`src/rtl/axc_error_sweeper.sv`:
```
// Exhaustive sweep and error grading of an approximate |a-b| circuit.
// Drives every input vector, compares against the exact result, reports.
module axc_error_sweeper #(
  parameter int N_IN         = 4,
  parameter int N_OUT        = 3,
  parameter int ET           = 4,
  parameter int DUT_LAT      = 0,
  parameter int STOP_ON_FAIL = 0
) (
  input  logic              clk,
  input  logic              rst_n,
  input  logic              start,
  output logic [N_IN-1:0]   dut_in,
  input  logic [N_OUT-1:0]  dut_out,
  output logic              busy,
  output logic              done,
  output logic              pass,
  output logic [N_OUT:0]    max_err,
  output logic [N_IN:0]     mismatch_cnt,
  output logic [N_IN-1:0]   worst_vec,
  output logic [N_IN-1:0]   fail_vec
);

  localparam int H  = N_IN / 2;
  localparam int EW = N_OUT + 1;
  localparam int CW = N_IN + 1;
  localparam int DW = $clog2(DUT_LAT + 1) + 1;
  localparam logic [EW:0] ET_W = (EW + 1)'(ET);

  typedef enum logic [1:0] {IDLE, RUN, DRAIN, DONE} state_t;

  state_t          state_q, state_d;
  logic [CW-1:0]   cnt_q, cnt_d;
  logic [DW-1:0]   drain_q, drain_d;
  logic [N_IN-1:0] dut_in_q, dut_in_d;
  logic [EW-1:0]   max_q, max_d;
  logic [N_IN:0]   mis_q, mis_d;
  logic [N_IN-1:0] worst_q, worst_d;
  logic [N_IN-1:0] fvec_q, fvec_d;
  logic            failed_q, failed_d;
  logic            pass_q, pass_d;

  logic            cur_v;
  logic            g_v;
  logic [N_IN-1:0] g_vec;
  logic [EW-1:0]   a_e, b_e, exact, approx, err;
  logic            grade, bad, stop;

  assign cur_v = (state_q == RUN);

  // Expected-value pipeline: the graded vector lines up with dut_out.
  if (DUT_LAT == 0) begin : g_nolat
    assign g_v   = cur_v;
    assign g_vec = dut_in_q;
  end else begin : g_lat
    logic [DUT_LAT-1:0] v_q, v_d;
    logic [N_IN-1:0]    vec_q [DUT_LAT];
    logic [N_IN-1:0]    vec_d [DUT_LAT];

    always_comb begin
      v_d      = '0;
      vec_d[0] = dut_in_q;
      v_d[0]   = cur_v;
      for (int i = 1; i < DUT_LAT; i++) begin
        v_d[i]   = v_q[i-1];
        vec_d[i] = vec_q[i-1];
      end
      if (state_q == IDLE || state_q == DONE)
        v_d = '0;
    end

    always_ff @(posedge clk) begin
      if (!rst_n) begin
        v_q <= '0;
      end else begin
        v_q   <= v_d;
        vec_q <= vec_d;
      end
    end

    assign g_v   = v_q[DUT_LAT-1];
    assign g_vec = vec_q[DUT_LAT-1];
  end

  always_comb begin
    a_e    = EW'(g_vec[N_IN-1:H]);
    b_e    = EW'(g_vec[H-1:0]);
    exact  = (a_e >= b_e) ? a_e - b_e : b_e - a_e;
    approx = {1'b0, dut_out};
    err    = (approx >= exact) ? approx - exact : exact - approx;
  end

  assign grade = g_v && (state_q == RUN || state_q == DRAIN);
  assign bad   = grade && ({1'b0, err} > ET_W);
  assign stop  = bad && (STOP_ON_FAIL != 0);

  always_comb begin
    state_d  = state_q;
    cnt_d    = cnt_q;
    drain_d  = drain_q;
    dut_in_d = dut_in_q;
    max_d    = max_q;
    mis_d    = mis_q;
    worst_d  = worst_q;
    fvec_d   = fvec_q;
    failed_d = failed_q;
    pass_d   = pass_q;

    if (grade) begin
      if (err > max_q) begin
        max_d   = err;
        worst_d = g_vec;
      end
      if (err != '0)
        mis_d = mis_q + (N_IN + 1)'(1);
      if (bad && !failed_q) begin
        failed_d = 1'b1;
        fvec_d   = g_vec;
      end
    end

    unique case (state_q)
      IDLE: begin
        dut_in_d = '0;
        if (start) begin
          cnt_d    = '0;
          max_d    = '0;
          mis_d    = '0;
          worst_d  = '0;
          fvec_d   = '0;
          failed_d = 1'b0;
          pass_d   = 1'b0;
          state_d  = RUN;
        end
      end
      RUN: begin
        cnt_d    = cnt_q + CW'(1);
        dut_in_d = cnt_d[N_IN-1:0];
        drain_d  = '0;
        if (cnt_d[N_IN])
          state_d = (DUT_LAT == 0) ? DONE : DRAIN;
      end
      DRAIN: begin
        drain_d = drain_q + DW'(1);
        if (drain_q == DW'(DUT_LAT - 1))
          state_d = DONE;
      end
      DONE: begin
        dut_in_d = '0;
        state_d  = IDLE;
      end
      default: state_d = IDLE;
    endcase

    if (stop)
      state_d = DONE;
    if (state_d == DONE && state_q != DONE)
      pass_d = ({1'b0, max_d} <= ET_W) && !stop;
  end

  always_ff @(posedge clk) begin
    if (!rst_n) begin
      state_q  <= IDLE;
      cnt_q    <= '0;
      drain_q  <= '0;
      dut_in_q <= '0;
      max_q    <= '0;
      mis_q    <= '0;
      worst_q  <= '0;
      fvec_q   <= '0;
      failed_q <= 1'b0;
      pass_q   <= 1'b0;
    end else begin
      state_q  <= state_d;
      cnt_q    <= cnt_d;
      drain_q  <= drain_d;
      dut_in_q <= dut_in_d;
      max_q    <= max_d;
      mis_q    <= mis_d;
      worst_q  <= worst_d;
      fvec_q   <= fvec_d;
      failed_q <= failed_d;
      pass_q   <= pass_d;
    end
  end

  assign dut_in       = dut_in_q;
  assign busy         = (state_q == RUN) || (state_q == DRAIN);
  assign done         = (state_q == DONE);
  assign pass         = pass_q;
  assign max_err      = max_q;
  assign mismatch_cnt = mis_q;
  assign worst_vec    = worst_q;
  assign fail_vec     = fvec_q;

endmodule

```
`config.mk`:
```
export PLATFORM = ihp-sg13g2
export DESIGN_NAME = axc_error_sweeper
export DESIGN_NICKNAME = d
export VERILOG_FILES = /design/src/rtl/axc_error_sweeper.sv
export SDC_FILE = /design/constraint.sdc
export NUM_CORES = 1
export LEC_CHECK = 0
export BUFFER_PORTS_ARGS = -buffer_cell sg13g2_buf_2
export CAP_MARGIN = 20
export CORE_MARGIN = 30
export CORE_UTILIZATION = 55
export CTS_BUF_LIST = sg13g2_buf_2 sg13g2_buf_4 sg13g2_buf_8
export DETAILED_ROUTE_END_ITERATION = 10
export PLACE_DENSITY_LB_ADDON = 0.3
export SYNTH_ARGS = -nofsm -noshare
export SYNTH_HDL_FRONTEND = slang
export SYNTH_SLANG_ARGS = --single-unit
```
`constraint.sdc`:
```
create_clock -name clk -period 1.7 [get_ports clk]
set_input_delay 0.17 -clock clk [delete_from_list [all_inputs] [get_ports clk]]
set_output_delay 0.17 -clock clk [all_outputs]
set_load 0.01 [all_outputs]
```
# Yosys cells after proc, flatten, opt, wreduce, memory -nomap -nowiden

Index checks and enable logic that the tools add are counted.

Add/subtract/negate cells: 7
Order comparisons: 5
Equal/unequal tests: 6
Muxes and demuxes: 33
Reduce and logical (&&, ||, !) cells: 16

Operators with widths:

| kind                  | number |
|---|---|
| $mux W4               | 14 |
| $mux W5               | 5 |
| $add A5 B1 Y5 const B | 2 |
| $pmux W5 S2           | 1 |
| $reduce_bool A2 Y1    | 5 |
| $pmux W2 S4           | 1 |
| $pmux W4 S2           | 1 |
| $mux W1               | 7 |
| $eq A2 B2 Y1 const B  | 3 |
| $mux W2               | 3 |
| $sub A2 B2 Y3         | 2 |
| $ge A3 B4 Y1          | 1 |
| $gt A4 B3 Y1 const B  | 1 |
| $gt A4 B4 Y1          | 1 |
| $le A4 B3 Y1 const B  | 1 |
| $logic_and A1 B1 Y1   | 4 |
| $ne A2 B2 Y1 const B  | 2 |
| $reduce_and A2 Y1     | 2 |
| $reduce_bool A4 Y1    | 1 |
| $sub A3 B4 Y4         | 1 |
| $sub A4 B3 Y4         | 1 |
| $eq A2 B1 Y1 const B  | 1 |
| $ge A2 B2 Y1          | 1 |
| $logic_not A2 Y1      | 1 |
| other kinds (5)       | 5 |

Register bits: 31
Input port bits: 6

# Depth between registers and ports, before layout

Gate-level depths: netlist of run 1.

Word-level depth: 11
Depth in mapped cells: 10

# Worst setup path before layout of run 1

Ideal clock, no wire load.

Path type: register to register
Start: register dut_in_q[2] (netlist: dut_in[2])
End: register pass_q (netlist: pass)
Setup time: 0.138 ns
Data arrival time: 1.379 ns
Data required time: 1.562 ns
Setup slack: 0.183 ns
Cell stages (with the launch flop): 10
Clock period less this slack: 1.517 ns
Path through: dfrbpq_1 -> buf_16 -> o21ai_1 -> a21o_1 -> a22oi_1 -> nand3_1 -> a221oi_1 -> nor2b_2 -> o21ai_1 -> a221oi_1

Word-level cells in the longest chain between the ends: 11

Ends and longest elaborated chain:

| element                                       | RTL line | text |
|---|---|---|
| start, declared                               | 35       | `logic [N_IN-1:0] dut_in_q, dut_in_d;` |
| start signal, assigned                        | 177      | `dut_in_q <= dut_in_d;` |
| $sub A2 B2 Y3 or $ge A2 B2 Y1 (tied branches) | 88       | `exact = (a_e >= b_e) ? a_e - b_e : b_e - a_e;` |
| $mux W4 *                                     | 88       |  |
| $sub A4 B3 Y4 (tied with other cells)         | 90       | `err = (approx >= exact) ? approx - exact : exact - approx;` |
| $mux W4 *                                     | 90       |  |
| $gt A4 B4 Y1                                  | 110      | `if (err > max_q) begin` |
| $mux W4 *                                     | 110      |  |
| $mux W4 *                                     | 109      | `if (grade) begin` |
| $mux W4                                       | 125      | `if (start) begin` |
| $mux W4 *                                     | 122      | `unique case (state_q)` |
| $le A4 B3 Y1 *                                | 158      | `pass_d = ({1'b0, max_d} <= ET_W) && !stop;` |
| $mux W1 *                                     | 157      | `if (state_d == DONE && state_q != DONE)` |
| end signal, assigned                          | 183      | `pass_q <= pass_d;` |
| end, declared                                 | 41       | `logic pass_q, pass_d;` |

Every way passes the cells marked *; elsewhere a longest branch is shown, timed or not.
A chain may end at the register's enable or synchronous reset.

# Worst setup path in the final report of run 1

Start: register dut_in_q[2] (netlist: dut_in[2])
End: register max_q[1] (netlist: max_err[1])

Word-level cells in the longest chain between the ends: 9

Ends and longest elaborated chain:

| element                                       | RTL line | text |
|---|---|---|
| $sub A2 B2 Y3 or $ge A2 B2 Y1 (tied branches) | 88       |  |
| $mux W4 *                                     | 88       |  |
| $sub A4 B3 Y4 (tied with other cells)         | 90       |  |
| $mux W4 *                                     | 90       |  |
| $gt A4 B4 Y1                                  | 110      |  |
| $mux W4 *                                     | 110      |  |
| $mux W4 *                                     | 109      |  |
| $mux W4                                       | 125      |  |
| $mux W4 *                                     | 122      |  |
| end signal, assigned                          | 178      | `max_q <= max_d;` |
| end, declared                                 | 36       | `logic [EW-1:0] max_q, max_d;` |

Marks and branches as above.

==> results of run 1 <==
[cells by family (layout without fill, tap and decap cells)]
| group | after synthesis | after routing | synth area share [%] |
|---|---|---|---|
| buffers and inverters | 21 | 78 | 6.668 |
| muxes | 4 | 4 | 2.557 |
| and+or+nand+nor | 111 | 111 | 26.27 |
| AOI/OAI and AO/OA | 63 | 63 | 17.93 |
| DFF | 31 | 31 | 41.96 |
| other | 1 | 31 | 0.2005 |
| xor gates and xnor gates | 11 | 11 | 4.412 |
[per-stage QoR]
stage / std cells / setup WS, ns / hold slack, ns / power, W / TNS, ns
floorplan: 272 / 0.1832 / 0.2546 / 0.001129 / 0
global placement: 312 / 0.09413 / 0.2904 / 0.001170 / 0
detailed placement: 312 / 0.06855 / 0.2941 / 0.001171 / 0
CTS: 322 / 0.05393 / 0.1342 / 0.001531 / 0
global route: 329 / -0.05456 / 0.1293 / 0.001581 / -0.2273
finish: 329 / 0.08042 / 0.1478 / 0.001531 / 0
[synth_stat cells (all sizes together), types with 7 or more instances]
cell type,count
a21o,7
a21oi,18
a22oi,14
buf,10
dfrbpq,31
inv,11
nand2,23
nand2b,11
nand3,17
nor2,27
nor2b,8
nor3,8
o21ai,19
[power groups by stage]
stage                     clock [W]  sequential [W]  combinational (W)
final                      0.000358         0.00102           0.000153
after floorplan                   0         0.00103           0.000103
after global placement            0         0.00103           0.000141
after detailed placement          0         0.00103           0.000142
after global routing       0.000392         0.00102           0.000168
after CTS                  0.000369         0.00102           0.000143
[state kept, by name, indices dropped and copies added (netlist names)]
register      flops
state_q           2
worst_vec         4
mismatch_cnt      5
failed_q          1
pass              1
max_err           4
drain_q           1
fail_vec          4
cnt_q             5
dut_in            4
[layer usage]
metal	track usage, %	wire length, um	up-vias
Metal5	0	0	-
Metal4	0.06892	299	0
Metal3	7.512	2912	63
Metal2	13.19	4094	847
Metal1	-	-	1021
[repair_timing]
item | 4_1_cts | 5_1_grt
gates resized for setup | 0 | 7
endpoints found under the setup margin | 0 | 8
setup buffers | 0 | 7
[cell type report]
type | count | share of cell area, %
tie cells | 31 | 5.217
multi-input cells | 189 | 43.67
inverters | 11 | 1.388
clock inverters | 1 | 0.1262
clock buffers | 9 | 3.029
repair buffers | 57 | 11.32
flip-flops and latches | 31 | 35.25
[worst paths after layout]
check	from	to	slack [ns]
hold reg to reg	worst_vec[3]	worst_vec[3]	0.30
setup reg to reg	dut_in[2]	max_err[1]	0.08
hold / removal	rst_n	state_q[1]	0.15
setup / recovery	dut_in[2]	max_err[1]	0.08
[worst max-delay path, cell delays in order (launching register included)]
cell and delay, ns:
dfrbpq_1 0.25, buf_2 0.15, nor2b_1 0.18, a22oi_1 0.14
nor2b_1 0.10, nor4_2 0.06, a221oi_1 0.12, nor2b_2 0.21
buf_1 0.12, nor3_1 0.04, nor3_1 0.11
==> out/summary.txt, run 1 <==
Worst IR Drop VDD: 7.661 mV
Net Sw Power: 0.0002700 W
Post-route cell area: 4313 sq um
Part of the cycle the worst path needs: 95.27%
Tap Count: 0
Number of vias after detailed routing: 1931
Total global routing overflow: 0
Hold-fix buffers at CTS: 0
Worst min-delay path class: in2reg
Area added between synthesis and finish: 19.15%
Starting DRC count in detailed routing: 125
Arrival @ worst endpoint: 1.70 ns
Flip-flop and latch count after synthesis: 31
X dimension of the die: 141.1 um
Sw Share: 17.64%
CP startpoint kind: flop
Clk Tree Root Cell: buf_4
Maximum fanout along the worst path: 7
Syn Inst Count: 242
Maximum level of the CTS H-tree: 3
Routed WL: 7.305 mm
Part of the power in combinational logic: 10.0%
First-pass iteration count of the detailed router: 4
Storage element area: 1520 sq um
Worst Tran Pin Value: 0.3004 ns
Final count of hold timing violations: 0
Global-route wire length before repair: 11.38 mm
Unrepaired setup endpoints after global routing: true
Number of nets in the layout: 336
Synth top area cells: dfrbpq_1 (42%), nor2_1 (5.4%), o21ai_1 (4.8%)
Commonest non-fill, non-tap cells in the layout: buf_2 (32), tiehi (31), dfrbpq_1 (30), nor2_1 (27), buf_1 (24)
Post-synthesis average cell area: 14.96 sq um
Shortest period the worst path allows: 1.620 ns
Buffer levels on the longest clock path: 2
Max-capacitance violation count: 0
Global router's overall resource usage: 5.029%
Initial standard-cell utilization of the core: 56.55%
Number of buffers added on ports: 29
Sequential share of power: 66.6%
Die H: 141.1 um
Max-slew headroom: 88.02%
Worst Reg-to-Reg Cells: 10
Total number of placement rows: 21
Most common cell after layout, fill and taps aside: buf_2
Detailed-placement wirelength estimate: 5.574 mm
Run status: completed
Main flop type after synthesis: dfrbpq_1
Sequential element share of the synthesized area: 41.96%
Fraction of final layout cells sized beyond drive strength 1: 15.20%
Max Freq: 617.4 MHz
I/O pin cnt: 30
DIE AREA: 19920 sq um
Pins over their fanout limit: 0
Type of the setup path with the least slack: reg2reg
Worst-skew pair later-pin latency: 0.22 ns
Synth top area share: 41.96%
Filler Cells Inserted: 363
Yosys warns: 1
Cell Pwr Density: 354.9 nW/um^2
Diode count: 0
CORE AREA: 6401 sq um
Endpoints failing setup: 0
Endpoint required time on the critical path: 1.78 ns
Internal Dissipation: 0.001260 W
Vias in the first global route: 1932
Worst Hold Path Cells: 3
Area occupied by multi-input gates: 1883 sq um
Clock tree from TritonCTS: done
Routed Antenna Nets: 0
Leakage power of the design: 141.8 nW
Critical path capture point type: flop
Final Wtd Congestion: 0.5087
Distinct cell type count of the synthesized netlist: 31
Count of clock tree sinks: 31
Wirelength per Cell: 22.20 um
Final setup skew: 0.002589 ns
Cell area after placement: 4090 sq um
Register clock-pin slew on the reported worst setup and hold paths: 0.04 ns
Largest net degree at the start of global routing: 9
Number of antenna violations at the first check in global routing: 0
Via-per-instance ratio: 5.869
Post-synthesis instance area: 3620 sq um
Part of the total power dissipated in the clock network: 23.4%
Slew Viols, Final: 0
Biggest area consumer among synthesized cells: dfrbpq_1
Final standard cell utilization of the core: 67.38%
Number of buffers added by the clock tree synthesis step: 9
Total DRC errors in the routed layout: 0
Power figures use the tool's default switching activity.
==> run 2: changes to the inputs <==
Settings changed: CORE_UTILIZATION 55 to 50.
==> run 2 against run 1 <==
Net effect: utilization is 6.7 points lower; clock-buffer cell count is the same; fmax rose by 0.48%; via count fell by 3.3%; critical path type unchanged; worst hold slack lost 0.0028 ns; critical path depth decreased by 2; worst setup slack improved by 0.0078 ns; design area decreased by 1.1%; sequential power about the same; clock skew grew 0.0036 ns; sequential share of layout area increased by 0.35 points; power fell by 0.48%.
==> out/summary.txt, run 2 (same netlist as run 1, synthesis figures left out) <==
Tap Count: 0
Storage element area: 1519 sq um
Clk Tree Root Cell: buf_4
I/O pin cnt: 30
Crit-path max cell delay: 0.23 ns
Total global routing overflow: 0
Leakage power of the design: 184.4 nW
Critical path, cell by cell: buf_1, xnor2_1, and2_1, a22oi_1, a221oi_1, nor2b_2, o21ai_1, a221oi_1
Final setup skew: 0.006237 ns
Largest net degree at the start of global routing: 9
Slew Viols, Final: 0
CORE AREA: 7025 sq um
Final Wtd Congestion: 0.4888
Starting DRC count in detailed routing: 68
Pins over their fanout limit: 0
Clock tree from TritonCTS: done
CP most frequent cell: a221oi_1
Register clock-pin slew on the reported worst setup and hold paths: 0.04 ns
Max Freq: 620.4 MHz
Area added between synthesis and finish: 17.84%
Metal4 wirelength from detailed routing: 183 um
Worst-skew pair later-pin latency: 0.22 ns
Detailed-placement wirelength estimate: 5.585 mm
Number of nets in the layout: 334
Max-slew headroom: 88.10%
Hold-fix buffers at CTS: 0
Worst IR Drop VDD: 4.492 mV
Maximum level of the CTS H-tree: 3
Fraction of final layout cells sized beyond drive strength 1: 14.98%
Buffer levels on the longest clock path: 2
Maximum fanout along the worst path: 6
Global-route wire length before repair: 11.04 mm
Number of buffers added by the clock tree synthesis step: 9
Critical path capture point type: flop
Metal2 Wirelength: 3.910 mm
Number of vias after detailed routing: 1868
Vias in the first global route: 1827
Most common cell after layout, fill and taps aside: buf_2
First-pass iteration count of the detailed router: 4
Die H: 145.1 um
Count of clock tree sinks: 31
Arrival @ worst endpoint: 1.70 ns
Endpoint required time on the critical path: 1.79 ns
Cell Pwr Density: 357.1 nW/um^2
Type of the setup path with the least slack: reg2reg
CP startpoint kind: flop
Global router's overall resource usage: 4.576%
Part of the cycle the worst path needs: 94.81%
Routed WL: 7.027 mm
Worst min-delay path class: in2reg
Endpoints failing setup: 0
Via-per-instance ratio: 5.713
Final total negative setup slack: 0 ns
Total number of placement rows: 22
Unrepaired setup endpoints after global routing: true
Number of antenna violations at the first check in global routing: 0
Total DRC errors in the routed layout: 0
Run status: completed
DIE AREA: 21050 sq um
Worst Tran Pin Value: 0.2985 ns
Initial standard-cell utilization of the core: 51.52%
Slowest-stage cell, CP: nor2b_2
Shortest period the worst path allows: 1.612 ns
Area occupied by multi-input gates: 1865 sq um
Routed length on Metal3: 2.933 mm
Power consumption: 0.001523 W
Wirelength per Cell: 21.49 um
Filler Cells Inserted: 411
Routed Antenna Nets: 0
Commonest non-fill, non-tap cells in the layout: buf_2 (34), dfrbpq_1 (31), tiehi (31), nor2_1 (27), nand2_1 (23)
Number of buffers added on ports: 29
Diode count: 0
X dimension of the die: 145.1 um
Max-capacitance violation count: 0
Final count of hold timing violations: 0
## run 2: through the flow
step | cells | utilization (%) | hold WS, ns | worst slack [ns] | instance area [sq um]
detailed placement | 313 | 58.16 | 0.3016 | 0.08047 | 4086
CTS | 323 | 60.10 | 0.1323 | 0.05392 | 4222
global route | 327 | 60.72 | 0.1393 | -0.01845 | 4266
floorplan | 272 | - | 0.2546 | 0.1832 | 3837
global placement | 313 | 58.16 | 0.2926 | 0.1151 | 4086
finish | 327 | 60.72 | 0.1450 | 0.08821 | 4266
## run 2: area by class of cell
type	instances	area share, %
timing repair buffer	55	10.80
multi-input combinational	189	43.73
tie	31	5.274
clock buffer	9	3.063
sequential	31	35.60
clock inverter	1	0.1276
inverter	11	1.404
## run 2: worst paths after layout
kind,startpoint,end,slack (ns),cells past startpoint
worst max-delay path,dut_in[2],pass,0.09,8
worst max register to register,dut_in[2],pass,0.09,8
worst min-delay path,rst_n,state_q[1],0.15,3
worst min register to register,worst_vec[0],worst_vec[0],0.31,2
## run 2: critical path, delay by kind of cell, from the launching register on
| family | cells | cell delay, ns |
|---|---|---|
| AOI/OAI and AO/OA | 4 | 0.51 |
| DFF | 1 | 0.22 |
| xor gates and xnor gates | 1 | 0.20 |
| and+or+nand+nor | 2 | 0.39 |
| buffers and inverters | 1 | 0.16 |
## run 2: routing by layer
layer	global-route usage, %	vias up	part of all wire, %
Metal3	6.682	39	42
Metal2	12.26	817	56
Metal5	0	-	0
Metal4	0	0	2.6
Metal1	-	1012	-
## run 2: power breakdown
part           switching (W)  total, W  internal [W]
Clock               0.000163  0.000357      0.000195
Sequential         0.0000124   0.00102       0.00100
Combinational      0.0000905  0.000148     0.0000578
Total               0.000266   0.00152       0.00126
## run 2: repair_timing
item                       in CTS  in global routing
setup endpoints to repair       0                  9
resized for setup               0                  4
setup buffers                   0                  4
==> run 3: changes to the inputs <==
Settings changed: CORE_MARGIN 30 to default, SLEW_MARGIN from default to 20.
==> run 3 against run 2 <==
Net effect: worst hold slack got worse by 0.014 ns; sequential power barely moved; utilization rose by 0.57 points; non-clock buffer count rose by 4; design area rose by 0.94%; routed wire length fell by 3.7%; power rose by 0.73%; critical path type unchanged; largest power group unchanged.
==> out/summary.txt, run 3 (same netlist as run 1, synthesis figures left out) <==
Run status: completed
Sequential share of power: 66.4%
Worst-skew pair later-pin latency: 0.22 ns
Hold-fix buffers at CTS: 0
Final setup skew: 0.004021 ns
Tap Count: 0
Net Sw Power: 0.0002745 W
Number of nets in the layout: 338
Largest net degree at the start of global routing: 9
Final total negative setup slack: 0 ns
Area added between synthesis and finish: 18.95%
Global-route wire length before repair: 11.30 mm
Routed Antenna Nets: 0
Part of the total power dissipated in the clock network: 23.9%
Register clock-pin slew on the reported worst setup and hold paths: 0.04 ns
Cell area after placement: 4095 sq um
Power consumption: 0.001534 W
Starting DRC count in detailed routing: 167
Worst-case setup slack after placement: 0.02126 ns
Pins over their fanout limit: 0
Worst IR Drop VDD: 6.163 mV
Commonest non-fill, non-tap cells in the layout: buf_2 (33), tiehi (31), dfrbpq_1 (28), nor2_1 (27), buf_1 (26)
Die H: 120.1 um
Area occupied by multi-input gates: 1872 sq um
Number of vias after detailed routing: 1912
I/O pin cnt: 30
First-pass iteration count of the detailed router: 4
Internal Dissipation: 0.001260 W
Number of antenna violations at the first check in global routing: 0
Part of the cycle the worst path needs: 94.58%
Post-route cell area: 4306 sq um
Shortest period the worst path allows: 1.608 ns
Via-per-instance ratio: 5.776
Maximum fanout along the worst path: 8
Max-capacitance violation count: 0
Slew Viols, Final: 0
Sw Share: 17.89%
CORE AREA: 7025 sq um
Filler Cells Inserted: 392
Count of clock tree sinks: 31
DIE AREA: 14420 sq um
Metal2 Wirelength: 3.752 mm
Arrival @ worst endpoint: 1.69 ns
Worst min-delay path class: in2reg
Routed WL: 6.766 mm
Max Freq: 621.9 MHz
Final count of hold timing violations: 0
Cell Pwr Density: 356.4 nW/um^2
Worst Tran Pin Value: 0.2862 ns
Storage element area: 1524 sq um
Buffer levels on the longest clock path: 2
Diode count: 0
Initial standard-cell utilization of the core: 51.52%
Type of the setup path with the least slack: reg2reg
Most common cell after layout, fill and taps aside: buf_2
Number of buffers added on ports: 29
Minimum setup slack in the final design: 0.09210 ns
Endpoints failing setup: 0
Clock tree from TritonCTS: done
Max-slew headroom: 88.58%
Final Wtd Congestion: 0.4721
Endpoint required time on the critical path: 1.78 ns
Critical path capture point type: flop
Global router's overall resource usage: 6.978%
Wirelength per Cell: 20.44 um
Vias in the first global route: 1872
Clk Tree Root Cell: buf_4
Maximum level of the CTS H-tree: 3
Fraction of final layout cells sized beyond drive strength 1: 15.71%
Total global routing overflow: 0
Total number of placement rows: 22
Part of the power in combinational logic: 9.7%
Metal4 wirelength from detailed routing: 200 um
Hold_ws: 0.1313 ns
Leakage power of the design: 187.9 nW
Detailed-placement wirelength estimate: 5.209 mm
CP startpoint kind: flop
Total DRC errors in the routed layout: 0
Routed length on Metal3: 2.813 mm
Unrepaired setup endpoints after global routing: true
Number of buffers added by the clock tree synthesis step: 9
X dimension of the die: 120.1 um
run 3: per-stage QoR:
step                utilization, %  cells
finish                       61.29    331
global route                 61.29    331
CTS                          60.30    325
global placement             58.29    315
floorplan                        -    272
detailed placement           58.29    315
run 3: layer usage:
| layer | vias up | part of all wire (%) | global-route usage (%) |
|---|---|---|---|
| Metal2 | 845 | 55 | 18.30 |
| Metal4 | 0 | 3.0 | 0 |
| Metal3 | 45 | 42 | 10.55 |
| Metal1 | 1022 | - | - |
| Metal5 | - | 0 | 0 |
run 3: worst paths after layout:
check,from,slack (ns),cells after the start,to
max,dut_in[1],0.09,9,pass
min,rst_n,0.13,3,state_q[1]
max reg2reg,dut_in[1],0.09,9,pass
min reg2reg,worst_vec[3],0.30,2,worst_vec[3]
run 3: critical path, cell delays in order, from the launching register on:
cell and delay (ns):
dfrbpq_2 0.22, buf_1 0.10, nand2b_1 0.07, o21ai_1 0.08
a22oi_1 0.13, nand3_1 0.18, a221oi_1 0.23, nor2b_2 0.23
o21ai_1 0.10, a221oi_1 0.13
run 3: power by group through the flow:
| stage | clock network (W) | registers (W) | logic (W) |
|---|---|---|---|
| after floorplan | 0 | 0.00103 | 0.000103 |
| after global placement | 0 | 0.00103 | 0.000139 |
| after detailed placement | 0 | 0.00103 | 0.000141 |
| after global routing | 0.000409 | 0.00102 | 0.000169 |
| final | 0.000366 | 0.00102 | 0.000150 |
| after CTS | 0.000376 | 0.00102 | 0.000142 |
run 3: timing repair:
| item | in CTS | in global routing |
|---|---|---|
| setup buffers | 0 | 6 |
| pin swaps | 0 | 5 |
| setup endpoints to repair | 1 | 10 |
| gates resized for setup | 1 | 9 |
| cloned | 0 | 0 |
run 3: cell type report:
class / count / share of cell area, %
timing repair buffer: 59 / 11.34
tie: 31 / 5.225
clock buffer: 9 / 3.034
clock inverter: 1 / 0.1264
inverter: 11 / 1.391
sequential: 31 / 35.40
multi-input combinational: 189 / 43.49
